$ cat config.mk
export PLATFORM = asap7
export DESIGN_NAME = gonso_pixel_streamer
export DESIGN_NICKNAME = d
export VERILOG_FILES = /design/src/rtl/gonso_pixel_streamer.sv
export SDC_FILE = /design/constraint.sdc
export NUM_CORES = 1
export LEC_CHECK = 0
export ABC_CLOCK_PERIOD_IN_PS = 1070
export BUFFER_PORTS_ARGS = -buffer_cell BUFx4_ASAP7_75t_R
export CORE_ASPECT_RATIO = 1.25
export CORE_UTILIZATION = 55
export CORNER = WC
export CTS_BUF_LIST = BUFx4_ASAP7_75t_R
export DETAILED_ROUTE_END_ITERATION = 7
export PLACE_DENSITY = 0.87
export REMOVE_ABC_BUFFERS = 1
export SLEW_MARGIN = 20
export SYNTH_ARGS = -nofsm -noshare
export SYNTH_HDL_FRONTEND = slang
export SYNTH_SLANG_ARGS = --single-unit
$ cat constraint.sdc
# times in ps, capacitances in fF
create_clock -name wb_clk_i -period 1070 [get_ports wb_clk_i]
set_input_delay 0 -clock wb_clk_i [delete_from_list [all_inputs] [get_ports wb_clk_i]]
set_output_delay 0 -clock wb_clk_i [all_outputs]
set_load 10 [all_outputs]
$ cat src/rtl/gonso_pixel_streamer.sv
// rtl/gonso_pixel_streamer.sv - pixel FIFO and channel serialiser onto a strobed colour bus
// Optional frame CRC over emitted words when GONSO_STREAM_CRC_EN is defined.
module gonso_pixel_streamer #(
  parameter int WIDTH      = 64,
  parameter int HEIGHT     = 64,
  parameter int COLOR_W    = 8,
  parameter int CHANNELS   = 3,
  parameter int FIFO_DEPTH = 4,
  parameter int STROBE_GAP = 0
) (
  input  logic                        wb_clk_i,
  input  logic                        wb_rst_i,
  input  logic                        start,
  input  logic                        pix_valid,
  input  logic [COLOR_W*CHANNELS-1:0] pix_data,
  output logic                        pix_ready,
  output logic [COLOR_W-1:0]          color,
  output logic                        pixel_write,
  output logic                        line_end,
  output logic                        frame_done,
  output logic                        busy,
  output logic [15:0]                 status,
  output logic [15:0]                 frame_crc
);
  localparam int PIX_W = COLOR_W * CHANNELS;
  localparam int TOTAL = WIDTH * HEIGHT;
  localparam int AW    = $clog2(FIFO_DEPTH);
  localparam int XW    = (WIDTH > 1) ? $clog2(WIDTH) : 1;
  localparam int YW    = (HEIGHT > 1) ? $clog2(HEIGHT) : 1;
  localparam int CW    = (CHANNELS > 1) ? $clog2(CHANNELS) : 1;
  localparam int NW    = $clog2(TOTAL + 1);
`ifdef GONSO_STREAM_CRC_EN
  localparam logic [15:0] STATUS_POST = 16'hAB63;
`else
  localparam logic [15:0] STATUS_POST = 16'hAB62;
`endif

  typedef enum logic [1:0] {S_IDLE, S_STREAM, S_DONE} state_e;
  state_e state_q, state_d;

  logic [PIX_W-1:0]   mem_q [FIFO_DEPTH];
  logic [AW-1:0]      wr_ptr_q, wr_ptr_d, rd_ptr_q, rd_ptr_d;
  logic [AW:0]        count_q, count_d;
  logic [XW-1:0]      x_q, x_d;
  logic [YW-1:0]      y_q, y_d;
  logic [CW-1:0]      ch_q, ch_d;
  logic [NW-1:0]      acc_q, acc_d;
  logic [3:0]         gap_q, gap_d;
  logic [COLOR_W-1:0] color_q, color_d;
  logic               done_q, done_d;

  logic               fifo_full, fifo_empty, push, pop, emit;
  logic               last_ch, last_x, last_y;
  logic [PIX_W-1:0]   head;
  logic [COLOR_W-1:0] head_word;

  always_comb begin
    fifo_full  = (count_q == (AW+1)'(FIFO_DEPTH));
    fifo_empty = (count_q == '0);
    head       = mem_q[rd_ptr_q];
    head_word  = '0;
    for (int k = 0; k < CHANNELS; k++) begin
      if (ch_q == CW'(k)) head_word = head[k*COLOR_W +: COLOR_W];
    end
    last_ch = (ch_q == CW'(CHANNELS - 1));
    last_x  = (x_q == XW'(WIDTH - 1));
    last_y  = (y_q == YW'(HEIGHT - 1));

    busy        = (state_q == S_STREAM);
    frame_done  = (state_q == S_DONE);
    pix_ready   = busy && !fifo_full && (acc_q < NW'(TOTAL));
    push        = pix_valid && pix_ready;
    emit        = busy && !fifo_empty && (gap_q == 4'd0);
    pop         = emit && last_ch;
    pixel_write = emit;
    color       = emit ? head_word : color_q;
    line_end    = emit && last_ch && last_x;

    case (state_q)
      S_STREAM: status = 16'hAB61;
      S_DONE:   status = 16'hAB62;
      default:  status = done_q ? STATUS_POST : 16'hAB60;
    endcase
  end

  always_comb begin
    state_d  = state_q;
    wr_ptr_d = wr_ptr_q;
    rd_ptr_d = rd_ptr_q;
    count_d  = count_q;
    x_d      = x_q;
    y_d      = y_q;
    ch_d     = ch_q;
    acc_d    = acc_q;
    gap_d    = gap_q;
    color_d  = color_q;
    done_d   = done_q;

    if (push) begin
      wr_ptr_d = wr_ptr_q + AW'(1);
      acc_d    = acc_q + NW'(1);
    end
    if (pop) rd_ptr_d = rd_ptr_q + AW'(1);
    case ({push, pop})
      2'b10:   count_d = count_q + (AW+1)'(1);
      2'b01:   count_d = count_q - (AW+1)'(1);
      default: count_d = count_q;
    endcase

    if (emit) begin
      color_d = head_word;
      gap_d   = 4'(STROBE_GAP);
      if (last_ch) begin
        ch_d = '0;
        if (last_x) begin
          x_d = '0;
          y_d = last_y ? '0 : y_q + YW'(1);
        end else begin
          x_d = x_q + XW'(1);
        end
      end else begin
        ch_d = ch_q + CW'(1);
      end
    end else if (gap_q != 4'd0) begin
      gap_d = gap_q - 4'd1;
    end

    case (state_q)
      S_IDLE: begin
        if (start) begin
          state_d = S_STREAM;
          x_d     = '0;
          y_d     = '0;
          ch_d    = '0;
          acc_d   = '0;
          gap_d   = '0;
          done_d  = 1'b0;
        end
      end
      S_STREAM: if (emit && last_ch && last_x && last_y) state_d = S_DONE;
      S_DONE: begin
        state_d = S_IDLE;
        done_d  = 1'b1;
      end
      default: state_d = S_IDLE;
    endcase
  end

  always_ff @(posedge wb_clk_i) begin
    if (wb_rst_i) begin
      state_q  <= S_IDLE;
      wr_ptr_q <= '0;
      rd_ptr_q <= '0;
      count_q  <= '0;
      x_q      <= '0;
      y_q      <= '0;
      ch_q     <= '0;
      acc_q    <= '0;
      gap_q    <= '0;
      color_q  <= '0;
      done_q   <= 1'b0;
    end else begin
      state_q  <= state_d;
      wr_ptr_q <= wr_ptr_d;
      rd_ptr_q <= rd_ptr_d;
      count_q  <= count_d;
      x_q      <= x_d;
      y_q      <= y_d;
      ch_q     <= ch_d;
      acc_q    <= acc_d;
      gap_q    <= gap_d;
      color_q  <= color_d;
      done_q   <= done_d;
    end
  end

  // Storage needs no reset: the pointers alone define what is valid.
  always_ff @(posedge wb_clk_i) begin
    if (push) mem_q[wr_ptr_q] <= pix_data;
  end

`ifdef GONSO_STREAM_CRC_EN
  localparam int EXT_W = (COLOR_W > 8) ? COLOR_W : 8;

  function automatic logic [15:0] crc16_byte(input logic [15:0] crc_in, input logic [7:0] data);
    logic [15:0] c;
    c = crc_in;
    for (int i = 7; i >= 0; i--) begin
      c = (c[15] ^ data[i]) ? ({c[14:0], 1'b0} ^ 16'h1021) : {c[14:0], 1'b0};
    end
    return c;
  endfunction

  logic [15:0]      crc_q, crc_d, frame_crc_q, frame_crc_d;
  logic [EXT_W-1:0] crc_word;

  always_comb begin
    crc_word    = EXT_W'(head_word);
    crc_d       = crc_q;
    frame_crc_d = frame_crc_q;
    if (state_q == S_IDLE && start) crc_d = 16'hFFFF;
    else if (emit) crc_d = crc16_byte(crc_q, crc_word[7:0]);
    if (state_q == S_DONE) frame_crc_d = crc_q;
  end

  always_ff @(posedge wb_clk_i) begin
    if (wb_rst_i) begin
      crc_q       <= 16'hFFFF;
      frame_crc_q <= 16'h0000;
    end else begin
      crc_q       <= crc_d;
      frame_crc_q <= frame_crc_d;
    end
  end

  assign frame_crc = frame_crc_q;
`else
  assign frame_crc = 16'h0000;
`endif
endmodule

==> After elaboration in Yosys (flattened, before gate mapping) <==
Memories as Yosys holds them, arrays and structs flattened. A register that Yosys moved wholly into a read port is not among the register bits.
Index checks and enable logic that the tools add are counted.
{ "word_totals": {"wordCells": 90, "ff_bits": 49, "mem_bits_ro": 0, "mem_bits_rw": 96, "latch_bits": 0, "memories": 1, "inputBits": 28, "output_inout_bits": 45} }
{ "op_classes": {"eq_ne": 11, "div_mod_pow": 0, "muxes": 38, "n_mul": 0, "shift": 0, "add_sub_neg": 9, "bitwise_logic": 0, "reduce_logical": 19, "magnitude_cmp": 1} }
{ "memory_table": {"columns": ["memory", "words", "width", "read_ports", "rd_clocked_by_memory_dff", "write_ports", "line", "text"], "rows": [
  ["mem_q", 4, 24, 1, 1, 1, "41", "logic [PIX_W-1:0] mem_q [FIFO_DEPTH];"]
]} }
{ "op_table": {"columns": ["cell", "count"], "rows": [
  ["$mux W6", 11],
  ["$mux W13", 3],
  ["$mux W8", 4],
  ["$mux W2", 9],
  ["$mux W4", 4],
  ["$add A13 B1 Y13 const B", 1],
  ["$lt A13 B13 Y1 const B", 1],
  ["$add A6 B1 Y6 const B", 2],
  ["$eq A6 B6 Y1 const B", 2],
  ["$logic_and A1 B1 Y1", 8],
  ["$pmux W2 S2", 2],
  ["$add A2 B1 Y2 const B", 3],
  ["$eq A2 B1 Y1 const B", 3],
  ["$eq A2 B2 Y1 const B", 3],
  ["$pmux W3 S2", 1],
  ["$logic_not A2 Y1", 2],
  ["$logic_not A4 Y1", 1],
  ["$reduce_and A2 Y1", 2],
  ["$reduce_bool A2 Y1", 2],
  ["$reduce_bool A4 Y1", 1],
  ["$sub A4 B1 Y4 const B", 1],
  ["$add A3 B1 Y3 const B", 1],
  ["$eq A3 B3 Y1 const B", 1],
  ["$logic_not A3 Y1", 1],
  ["other kinds (6)", 9]
]} }

==> Logic depth before layout (Yosys ltp) <==
Gate-level depths: netlist of run 1.
{ "depth": {"depth_word": 9, "mapped_depth": 8, "mapped_depth_nobuf": 6} }

==> Least setup slack after synthesis of run 1 <==
OpenSTA, ideal clock, no wires.
{ "synth_path": {"kind": "register to register", "from": "register gap_q[0]", "to": "register y_q[4]", "t_arrival_ps": 460.5, "required_time_ps": 1042.4, "path_buffers": 1, "path_stages_with_launch": 8, "setup_slack_ps": 581.8, "synth_period_minus_slack_ps": 488.2, "setup_ps": 27.6, "cell_sequence": "DFFHQNx1 NAND3x1 OR5x1 BUFx6f OR3x1 OR5x1 XOR2x2 AND2x4"} }
{ "synth_between": {"elab_chain_len": 5} }
{ "synth_rtl": {"columns": ["element", "line", "text"], "rows": [
  ["start, declared", "48", "logic [3:0] gap_q, gap_d;"],
  ["start signal, assigned", "171", "gap_q <= gap_d;"],
  ["$logic_not A4 Y1 (*)", "73", "emit = busy && !fifo_empty && (gap_q == 4'd0);"],
  ["$logic_and A1 B1 Y1 (*)", "73", null],
  ["$mux W6 (*)", "110", "if (emit) begin"],
  ["$mux W6", "130", "if (start) begin"],
  ["$mux W6 (*)", "128", "case (state_q)"],
  ["end signal, assigned", "168", "y_q <= y_d;"],
  ["end, declared", "45", "logic [YW-1:0] y_q, y_d;"]
]} }
Every way passes the cells marked *; elsewhere a longest branch is shown, timed or not.
A chain may end at the register's enable or synchronous reset.

==> metrics.txt, run 1 <==
outcome=finished, final reports clean; largest net degree at the start of global routing=56; clock buffer depth=2; Setup Skew=8.32 ps; total power draw=0.000332 W; DRC Markers=0; Mean Syn Cell Area=0.127 um^2; M4 wirelength from detailed routing=154 um; total wire length=1750 um; Max VDD drop=0.952 mV; Ports=73; Total Routing Usage GR=0.0929; Crit-path slowest cell=DFFHQNx3; Final GP Congestion=0.519; vias per cell=6.60; Worst Path Required=1070 ps; worst hold path type=in2reg; DR WL/cell=1.70 um; sequential area share after synthesis=0.433; die area=238 um^2; setup repair bufs after CTS=0; Final Cycle Share=0.653; post-detailed-route count of antenna-violating nets=0; initial core utilization=0.559; H-tree depth=4; detailed placement HPWL=1090 um; P_int=0.000234 W; M3 WL=902 um; Synth Cell Area=99.0 um^2; Crit. End Element=primary output; Bufs and invs on worst path=4; first-pass GRT wire length=2900 um; Port Buf Inserts=42; Hold Vio Cnt, Final=0; crit path kind=reg2out; M2 WL=627 um; # diodes=0; crit path cell chain=BUFx12, BUFx3, INVx1, OAI21x1, AO21x1, AO32x1, NOR2x1, AOI21x1, BUFx4; worst skew pair latency=113 ps; via count=6792; CTS tree=done; cell taking the most area after synthesis=DFFHQNx1; NetSw=0.0000974 W; pwr dens=2920 nW/um^2; relative slew slack=0.241; CP Launch Type=flop; most common cell in the synthesized netlist=DFFHQNx1; CTS-repair resized insts=0; CP delay by family, top=buffers and inverters; Clk pwr share=0.240; synth cell count leaders=DFFHQNx1, AO21x1, NAND2x1, NOR2x1, BUFx2; post-route setup TNS=0 ps; Area growth syn-to-layout=15.0%; synth top area cells=DFFHQNx1, AO21x1, NAND2x1, NOR2x1, BUFx2; Hold-fix buffers, CTS=102; FP Rows=55; top-area cell type share of the netlist area=0.433; fmax=1430 MHz; Syn Inst Count=780; YS warnings=1; Num Clock Sinks=147; RSZ-0062 raised after global routing=false; DR pass1 iterations=3; max-capacitance violation count=0; leak pwr=1410 nW; Synth Flop Type=DFFHQNx1; Reg power frac=0.524; Netlist cell types=28; Sw Share=0.293; via count of the first global-routing pass=6442; total CTS buffers=17; min Tclk post-route=698 ps; count of final setup violators=0; ys async rst share=0; Die X=14.0 um; Worst-path clk slew=38 ps; CP arrival=698 ps; CP max stage delay=155 ps; Final Max Slew Viols=0; Worst-Margin Slew=243 ps; Yosys reg bits=147; crit path max fanout=33; layout cell share with drive strength beyond 1=0.358; Nets=934; chip height=17.0 um; Root Buffer=BUFx4; global route overflow=0; Logic pwr share=0.236; Core Footprint=177 um^2; 1st-iter DRT viols=81
[placed cells by master, fill, tap and decap left out, drive strengths merged, types with 12 or more instances in the layout]
| cell type | instances |
|---|---|
| TIELO | 23 |
| NOR2 | 79 |
| NAND2 | 81 |
| BUF | 173 |
| OAI21 | 12 |
| AND2 | 32 |
| OR3 | 22 |
| DFFHQN | 147 |
| INV | 78 |
| AO21 | 90 |
| AND3 | 31 |
| OA211 | 44 |
| OA21 | 37 |
[state kept, by name, summed over array words and instances, names as in the netlist, named ones only]
name,flops
acc_q,13
ch_q,2
color_q,8
count_q,3
done_q,1
gap_q,4
mem_q,96
rd_ptr_q,2
state_q,2
wr_ptr_q,2
x_q,6
y_q,6
[cell type report]
type,count,area (um^2)
sequential,147,42.9
fill,862,63.3
inverter,64,2.81
tap,110,3.21
multi-input combinational,491,47.6
clock inverter,14,1.33
clock buffer,18,1.84
timing repair buffer,155,12.9
tie,30,1.31
[worst min-delay path, cell delays in order]
cell and delay, ps:
BUFx2 19, BUFx2 23, BUFx4 35, BUFx2 44, AOI211x1 21
[cell families (layout without fill, tap and decap cells)]
group | count (synthesis) | count (layout) | share of synthesized area
AOI/OAI and AO/OA | 194 | 194 | 0.199
buffers and inverters | 140 | 251 | 0.0857
other | 2 | 30 | 0.000883
and+or+nand+nor | 279 | 279 | 0.253
xor gates and xnor gates | 18 | 18 | 0.0292
DFF | 147 | 147 | 0.433
[metrics by stage]
stage	std cells	util	setup WS, ps	area (um^2)	hold slack, ps
2_1_floorplan	732	-	241	94.6	-7.00
3_3_place_gp	893	0.580	448	103	46.1
3_5_place_dp	893	0.580	436	103	46.7
4_1_cts	1027	0.640	332	113	3.74
5_1_grt	1029	0.643	342	114	4.33
6_report	1029	0.643	372	114	7.24
[final timing paths]
check,start,to,slack (ps),depth (start not counted)
worst max-delay path,flop,color[1],372,9
worst min-delay path,wb_rst_i,color_q[7],7,5
worst max register to register,state_q[0],mem_q[1][14],389,8
worst min register to register,done_q,done_q,83,1
[power by group through the flow]
stage	clock network [W]	logic (W)	registers (W)
finish	0.0000798	0.0000786	0.000174
global route	0.0000836	0.0000821	0.000175
CTS	0.0000799	0.0000777	0.000174
detailed placement	0	0.0000680	0.000179
global placement	0	0.0000670	0.000179
floorplan	0	0.0000598	0.000178
[routing by layer]
metal  share of wire  up-vias  track usage
M7                 0        -            0
M6                 0        0            0
M5             0.038        0       0.0311
M4             0.088       64       0.0269
M3              0.51      338        0.198
M2              0.36     3605        0.196
M1                 -     2785            -
No activity file was read; power rests on OpenSTA's default activity.
==> inputs of run 2 (changes only) <==
--- a/config.mk
+++ b/config.mk
@@ -5,14 +5,15 @@
 export SDC_FILE = /design/constraint.sdc
 export NUM_CORES = 1
 export LEC_CHECK = 0
-export ABC_CLOCK_PERIOD_IN_PS = 1070
+export ABC_AREA = 1
+export ABC_CLOCK_PERIOD_IN_PS = 620
 export BUFFER_PORTS_ARGS = -buffer_cell BUFx4_ASAP7_75t_R
 export CORE_ASPECT_RATIO = 1.25
 export CORE_UTILIZATION = 55
 export CORNER = WC
 export CTS_BUF_LIST = BUFx4_ASAP7_75t_R
 export DETAILED_ROUTE_END_ITERATION = 7
-export PLACE_DENSITY = 0.87
+export PLACE_DENSITY = 0.89
 export REMOVE_ABC_BUFFERS = 1
 export SLEW_MARGIN = 20
 export SYNTH_ARGS = -nofsm -noshare
==> constraint.sdc (replaced) <==
# times in ps, capacitances in fF
create_clock -name wb_clk_i -period 620 [get_ports wb_clk_i]
set_input_delay 0 -clock wb_clk_i [delete_from_list [all_inputs] [get_ports wb_clk_i]]
set_output_delay 0 -clock wb_clk_i [all_outputs]
set_load 10 [all_outputs]
==> run 2 against run 1 <==
  * First-iteration DRC count grew 62%
  * Sequential power grew 57%
  * Via count grew 3.4%
  * Global-route usage down 0.094 points
  * Largest power group unchanged
==> metrics.txt, run 2 <==
Max VDD drop=1.76 mV (+85%); most common cell in the synthesized netlist=DFFHQNx1; # diodes=0 (unchanged); Worst-path clk slew=39 ps (about the same); total wire length=1820 um (+3.6%); count of final setup violators=0 (unchanged); Top reg by flops=mem_q; total CTS buffers=17 (unchanged); fin worst setup slack=33.0 ps (-339 ps); initial core utilization=0.560 (+0.000876); FP Rows=56 (+1.8%); DR pass1 iterations=3 (unchanged); die area=247 um^2 (+3.7%); pwr dens=4470 nW/um^2 (+53%); ys async rst share=0 (unchanged); Setup Skew=9.56 ps (+1.24 ps); post-route setup TNS=0 ps (unchanged); Netlist cell types=37 (+32%); CTS tree=done; worst hold path type=in2reg; layout cell share with drive strength beyond 1=0.343 (-0.0154); CP delay by family, top=simple AND/OR/NAND/NOR gates; CP Launch Type=flop; NetSw=0.000154 W (+58%); synth top area cells=DFFHQNx1, AO21x1, NAND2x1, OA21x2, NOR2x1; Logic pwr share=0.211 (-0.025); first-pass GRT wire length=3050 um (+5.0%); largest net degree at the start of global routing=50 (-11%); chip height=17.3 um (+1.9%); via count of the first global-routing pass=6971 (+8.2%); H-tree depth=4 (unchanged); max-capacitance violation count=0 (unchanged); fmax=1700 MHz; cell taking the most area after synthesis=DFFHQNx1; Bufs and invs on worst path=1 (-3); Nets=955 (+2.2%); Sw Share=0.294 (+0.000495); cell mode on critical path=NAND2x2; commonest non-fill, non-tap cell in the layout=DFFHQNx1; relative slew slack=0.415 (+0.174); setup repair bufs after CTS=0 (unchanged); detailed placement HPWL=1140 um (+4.5%); largest registers=mem_q: 96 flops, acc_q: 13 flops, color_q: 8 flops; crit path cell chain=NAND2x2, NOR3x1, NAND2x2, NOR2x1, AND3x1, AOI21x1, NAND2x1, BUFx4; Clk pwr share=0.266 (+0.026); Final Max Slew Viols=0 (unchanged); Hold Vio Cnt, Final=0 (unchanged); max reg flops=96 (unchanged); post-detailed-route count of antenna-violating nets=0 (unchanged); clock buffer depth=2 (unchanged); Port Buf Inserts=42 (unchanged); via count=7026 (+3.4%); top-area cell type share of the netlist area=0.415 (-0.0178); CP max stage delay=108 ps (-47 ps); Non-Filler Instances=1052 (+2.2%); sequential area share after synthesis=0.415 (-0.0178); min Tclk post-route=587 ps; Num Clock Sinks=147 (unchanged); Worst-Margin Slew=187 ps (-55.7 ps); most frequent cells in the layout=DFFHQNx1, AO21x1, NAND2x1; vias per cell=6.68 (+1.2%); Worst Path Required=620 ps (-450 ps); DR WL/cell=1.73 um (+1.3%); worst skew pair latency=113 ps (about the same); Reg power frac=0.523 (about the same); Die X=14.3 um (+1.8%); Root Buffer=BUFx4; Final Cycle Share=0.947; Total Routing Usage GR=0.0919 (-0.000940); Syn Inst Count=804 (+3.1%); CP arrival=587 ps (-111 ps); total power draw=0.000524 W (+58%); leak pwr=1460 nW (+3.4%); RSZ-0062 raised after global routing=false; cell total after placement=923 (+3.4%); Crit-path slowest cell=DFFHQNx1; filler cell count=890 (+3.2%); Mean Syn Cell Area=0.128 um^2 (+1.2%); Synth Flop Type=DFFHQNx1; DRC Markers=0 (unchanged); Yosys reg bits=147 (unchanged); P_int=0.000369 W (+58%); Area growth syn-to-layout=13.4%; CTS-repair resized insts=0 (unchanged); 1st-iter DRT viols=131 (+62%); Crit. End Element=primary output; Core Footprint=185 um^2 (+4.1%); YS warnings=1 (unchanged); pre-CTS WS=138 ps (-297 ps); crit path kind=reg2out; outcome=finished, final reports clean; global route overflow=0 (unchanged); synth cell count leaders=DFFHQNx1, AO21x1, NAND2x1, OA21x2, INVx1; Ports=73 (unchanged); Final Util=0.635 (-0.00782); Synth Cell Area=103 um^2 (+4.3%); crit path max fanout=17 (-48%); Final GP Congestion=0.543 (+4.6%)
run 2: path summary, 6_finish.rpt:
kind	depth (start not counted)	start	end	slack, ps
min	5	start	x_q[4]	8
max	8	gap_q[0]	color[6]	33
min reg2reg	1	x_q[5]	x_q[5]	77
max reg2reg	8	count_q[0]	mem_q[1][20]	112
run 2: cells by family (layout without fill, tap and decap cells):
kind of cell	Yosys count	after routing	share of synthesized area
other cells	2	30	0.000847
flops	147	147	0.415
simple gates	246	246	0.228
xor+xnor	2	2	0.00311
buf+inv	132	240	0.0899
compound gates	275	275	0.263
run 2: cell type report:
cell class / instances / area [um^2] / share of cell area
multi-input cells: 523 / 51.0 / 0.436
flip-flops and latches: 147 / 42.9 / 0.366
repair buffers: 150 / 12.5 / 0.106
well taps: 112 / 3.27 / 0.0279
inverters: 58 / 2.62 / 0.0224
clock buffers: 18 / 1.84 / 0.0157
clock inverters: 14 / 1.75 / 0.0149
tie cells: 30 / 1.31 / 0.0112
run 2: power by group through the flow:
stage               Sequential [W]  Combinational (W)  Clock (W)
finish                    0.000274           0.000111   0.000139
detailed placement        0.000283          0.0000999          0
global route              0.000275           0.000116   0.000146
global placement          0.000283          0.0000989          0
CTS                       0.000274           0.000110   0.000139
floorplan                 0.000282          0.0000865          0
run 2: layer usage:
metal / track usage / vias up / routed length (um)
M7: 0 / - / 0
M1: - / 2846 / -
M4: 0.0250 / 58 / 132
M3: 0.206 / 330 / 962
M5: 0.0248 / 0 / 53
M6: 0 / 0 / 0
M2: 0.189 / 3792 / 667
run 2: worst min-delay path: cells and delay by family:
family / cells / cell delay [ps]
AO/OA/AOI/OAI: 1 / 21
buffers and inverters: 3 / 74
AND/OR/NAND/NOR: 1 / 45
run 2: what timing repair did:
action / 4_1_cts / 5_1_grt
hold buffers: 97 / 0
hold endpoints to repair: 114 / 0
setup endpoints to repair: 0 / 1
run 2: through the flow:
step	instance area (um^2)	hold slack (ps)
2_1_floorplan	97.8	-8.68
3_3_place_gp	106	58.0
3_5_place_dp	106	58.2
4_1_cts	117	4.00
5_1_grt	117	1.78
6_report	117	7.95
==> inputs of run 3 (changes only) <==
--- a/config.mk
+++ b/config.mk
@@ -6,15 +6,16 @@
 export NUM_CORES = 1
 export LEC_CHECK = 0
 export ABC_AREA = 1
-export ABC_CLOCK_PERIOD_IN_PS = 620
+export ABC_CLOCK_PERIOD_IN_PS = 680
 export BUFFER_PORTS_ARGS = -buffer_cell BUFx4_ASAP7_75t_R
 export CORE_ASPECT_RATIO = 1.25
 export CORE_UTILIZATION = 55
 export CORNER = WC
 export CTS_BUF_LIST = BUFx4_ASAP7_75t_R
 export DETAILED_ROUTE_END_ITERATION = 7
-export PLACE_DENSITY = 0.89
+export PLACE_DENSITY_LB_ADDON = 0.2
 export REMOVE_ABC_BUFFERS = 1
+export SKIP_CTS_REPAIR_TIMING = 1
 export SLEW_MARGIN = 20
 export SYNTH_ARGS = -nofsm -noshare
 export SYNTH_HDL_FRONTEND = slang
==> constraint.sdc (replaced) <==
# times in ps, capacitances in fF
create_clock -name wb_clk_i -period 680 [get_ports wb_clk_i]
set_input_delay 0 -clock wb_clk_i [delete_from_list [all_inputs] [get_ports wb_clk_i]]
set_output_delay 0 -clock wb_clk_i [all_outputs]
set_load 10 [all_outputs]
==> run 3 against run 2 <==
  * Routed wire length rose by 1.3%
  * Count of clock-buffer cells in the layout did not move
  * Final cell count rose by 0.19%
  * Critical endpoint unchanged
  * Largest cell class unchanged
  * Highest routed layer unchanged
==> metrics.txt, run 3 (synthesis gave the netlist of run 2 again) <==
outcome=finished, final reports clean; # diodes=0 (unchanged); P_int=0.000337 W (-8.5%); Port Buf Inserts=42 (unchanged); cell total after placement=923 (unchanged); DR WL/cell=1.74 um (+1.1%); leak pwr=1470 nW (+0.63%); pwr dens=4070 nW/um^2 (-9.0%); Top reg by flops=mem_q; vias per cell=6.54 (-2.1%); die area=247 um^2 (unchanged); Worst-Margin Slew=244 ps (+57.2 ps); NetSw=0.000139 W (-9.7%); CP delay by family, top=simple AND/OR/NAND/NOR gates; total CTS buffers=17 (unchanged); Final GP Congestion=0.542 (-0.28%); area of the multi-input gates=51.0 um^2 (unchanged); H-tree depth=4 (unchanged); Bufs and invs on worst path=1 (unchanged); RR Endpoint=mem_q[2][8]; worst hold slack=8.41 ps (+0.466 ps); post-route setup TNS=0 ps (unchanged); Setup Skew=8.41 ps (-1.15 ps); Non-Filler Instances=1054 (+0.19%); worst r2r path cells=8 (unchanged); Nets=957 (+0.21%); max-capacitance violation count=0 (unchanged); DR pass1 iterations=4 (+1); Num Clock Sinks=147 (unchanged); max reg flops=96 (unchanged); CTS tree=done; crit path from=count_q[0]; global route overflow=0 (unchanged); Total Routing Usage GR=0.0891 (-0.00281); Register Area=42.9 um^2 (unchanged); Final Cycle Share=0.894; count of final setup violators=0 (unchanged); crit path kind=reg2out; detailed placement HPWL=1200 um (+5.6%); worst hold path type=in2reg; Worst Path Required=680 ps (+60 ps); initial core utilization=0.560 (unchanged); Clk pwr share=0.263 (-0.003); Crit-path slowest cell=DFFHQNx1; Critical Path Stages=8 (unchanged); post-detailed-route count of antenna-violating nets=0 (unchanged); fmax=1650 MHz; relative slew slack=0.236 (-0.179); Hold Vio Cnt, Final=0 (unchanged); first-pass GRT wire length=2910 um (-4.5%); cell mode on critical path=AOI21x1; crit path max fanout=17 (unchanged); commonest non-fill, non-tap cell in the layout=DFFHQNx1; CP Launch Type=flop; layout cell share with drive strength beyond 1=0.344 (+0.00140); DRC Markers=0 (unchanged); Worst setup endpoint=color[6]; chip height=17.3 um (unchanged); Die X=14.3 um (unchanged); clock buffer depth=2 (unchanged); crit path cell chain=AND2x4, AOI21x1, NAND2x2, NOR2x1, AND3x1, AOI21x1, NAND2x1, BUFx4; worst skew pair latency=113 ps (about the same); Reg power frac=0.523 (about the same); Crit. End Element=primary output; total power draw=0.000478 W (-8.8%); min Tclk post-route=608 ps; 1st-iter DRT viols=162 (+24%); Area growth syn-to-layout=13.7%; Ports=73 (unchanged); Sw Share=0.291 (-0.00280); Max VDD drop=1.23 mV (-30%); largest net degree at the start of global routing=50 (unchanged); FP Rows=56 (unchanged); Worst-path clk slew=39 ps (about the same); CP arrival=608 ps (+21 ps); largest registers=mem_q: 96 flops, acc_q: 13 flops, color_q: 8 flops; Core Footprint=185 um^2 (unchanged); Final Max Slew Viols=0 (unchanged); filler cell count=1018 (+14%); FF-to-FF Start=count_q[0]; worst reg2reg setup slack=140 ps (+28 ps); RSZ-0062 raised after global routing=false; most frequent cells in the layout=DFFHQNx1, AO21x1, NAND2x1; via count of the first global-routing pass=6324 (-9.3%); CP max stage delay=115 ps (+7 ps); via count=6891 (-1.9%); total wire length=1840 um (+1.3%); Logic pwr share=0.215 (+0.004); Root Buffer=BUFx4
## run 3: cell types whose count changed in the layout (fill, tap and decap cells not counted), sizes merged
| cell | change |
|---|---|
| BUF | +2 |
## run 3: power groups by stage
stage / Clock (W) / Combinational [W] / Sequential (W)
detailed placement: 0 / 0.0000914 / 0.000258
global route: 0.000133 / 0.000107 / 0.000251
global placement: 0 / 0.0000904 / 0.000258
floorplan: 0 / 0.0000789 / 0.000257
finish: 0.000125 / 0.000103 / 0.000250
CTS: 0.000127 / 0.0000919 / 0.000250
## run 3: worst register-to-register path, stage delays in order (launching register included)
cell      delay [ps]
DFFHQNx1         115
AND2x4            56
NAND2x2           24
NAND3x2           35
OR3x1            117
BUFx5             90
NAND2x1           27
OA21x2            33
BUFx2             25
## run 3: worst min-delay path by stage
stage	endpoint	depth (start not counted)	startpoint	slack, ps
floorplan	color_q[3]	1	wb_rst_i	-9
global placement	mem_q[3][21]	2	pix_data[21]	58
global route	mem_q[2][23]	5	pix_data[23]	0.9
finish	mem_q[0][23]	5	pix_data[23]	8
CTS	mem_q[3][2]	2	pix_data[2]	-71
detailed placement	mem_q[3][2]	2	pix_data[2]	58
## run 3: final cells by class
class | instances | area share
Clock inverter | 14 | 0.0147
Sequential cell | 147 | 0.365
Tie cell | 30 | 0.0112
Multi-Input combinational cell | 523 | 0.435
Tap cell | 112 | 0.0278
Clock buffer | 18 | 0.0157
Timing Repair Buffer | 152 | 0.108
Inverter | 58 | 0.0224
## run 3: metrics by stage
step	setup WS [ps]	util	area, um^2
floorplan	-84.0	-	97.8
global placement	180	0.576	106
detailed placement	171	0.578	107
CTS	67.2	0.597	110
global route	42.3	0.636	117
finish	72.3	0.636	117
## run 3: metal layers
| metal | vias to the layer above | wire [um] | part of all wire | GRT usage |
|---|---|---|---|---|
| M4 | 69 | 122 | 0.066 | 0.0263 |
| M5 | 0 | 53 | 0.029 | 0.0246 |
| M3 | 336 | 975 | 0.53 | 0.195 |
| M2 | 3636 | 687 | 0.37 | 0.186 |
| M1 | 2850 | - | - | - |
| M7 | - | 0 | 0 | 0 |
| M6 | 0 | 0 | 0 | 0 |
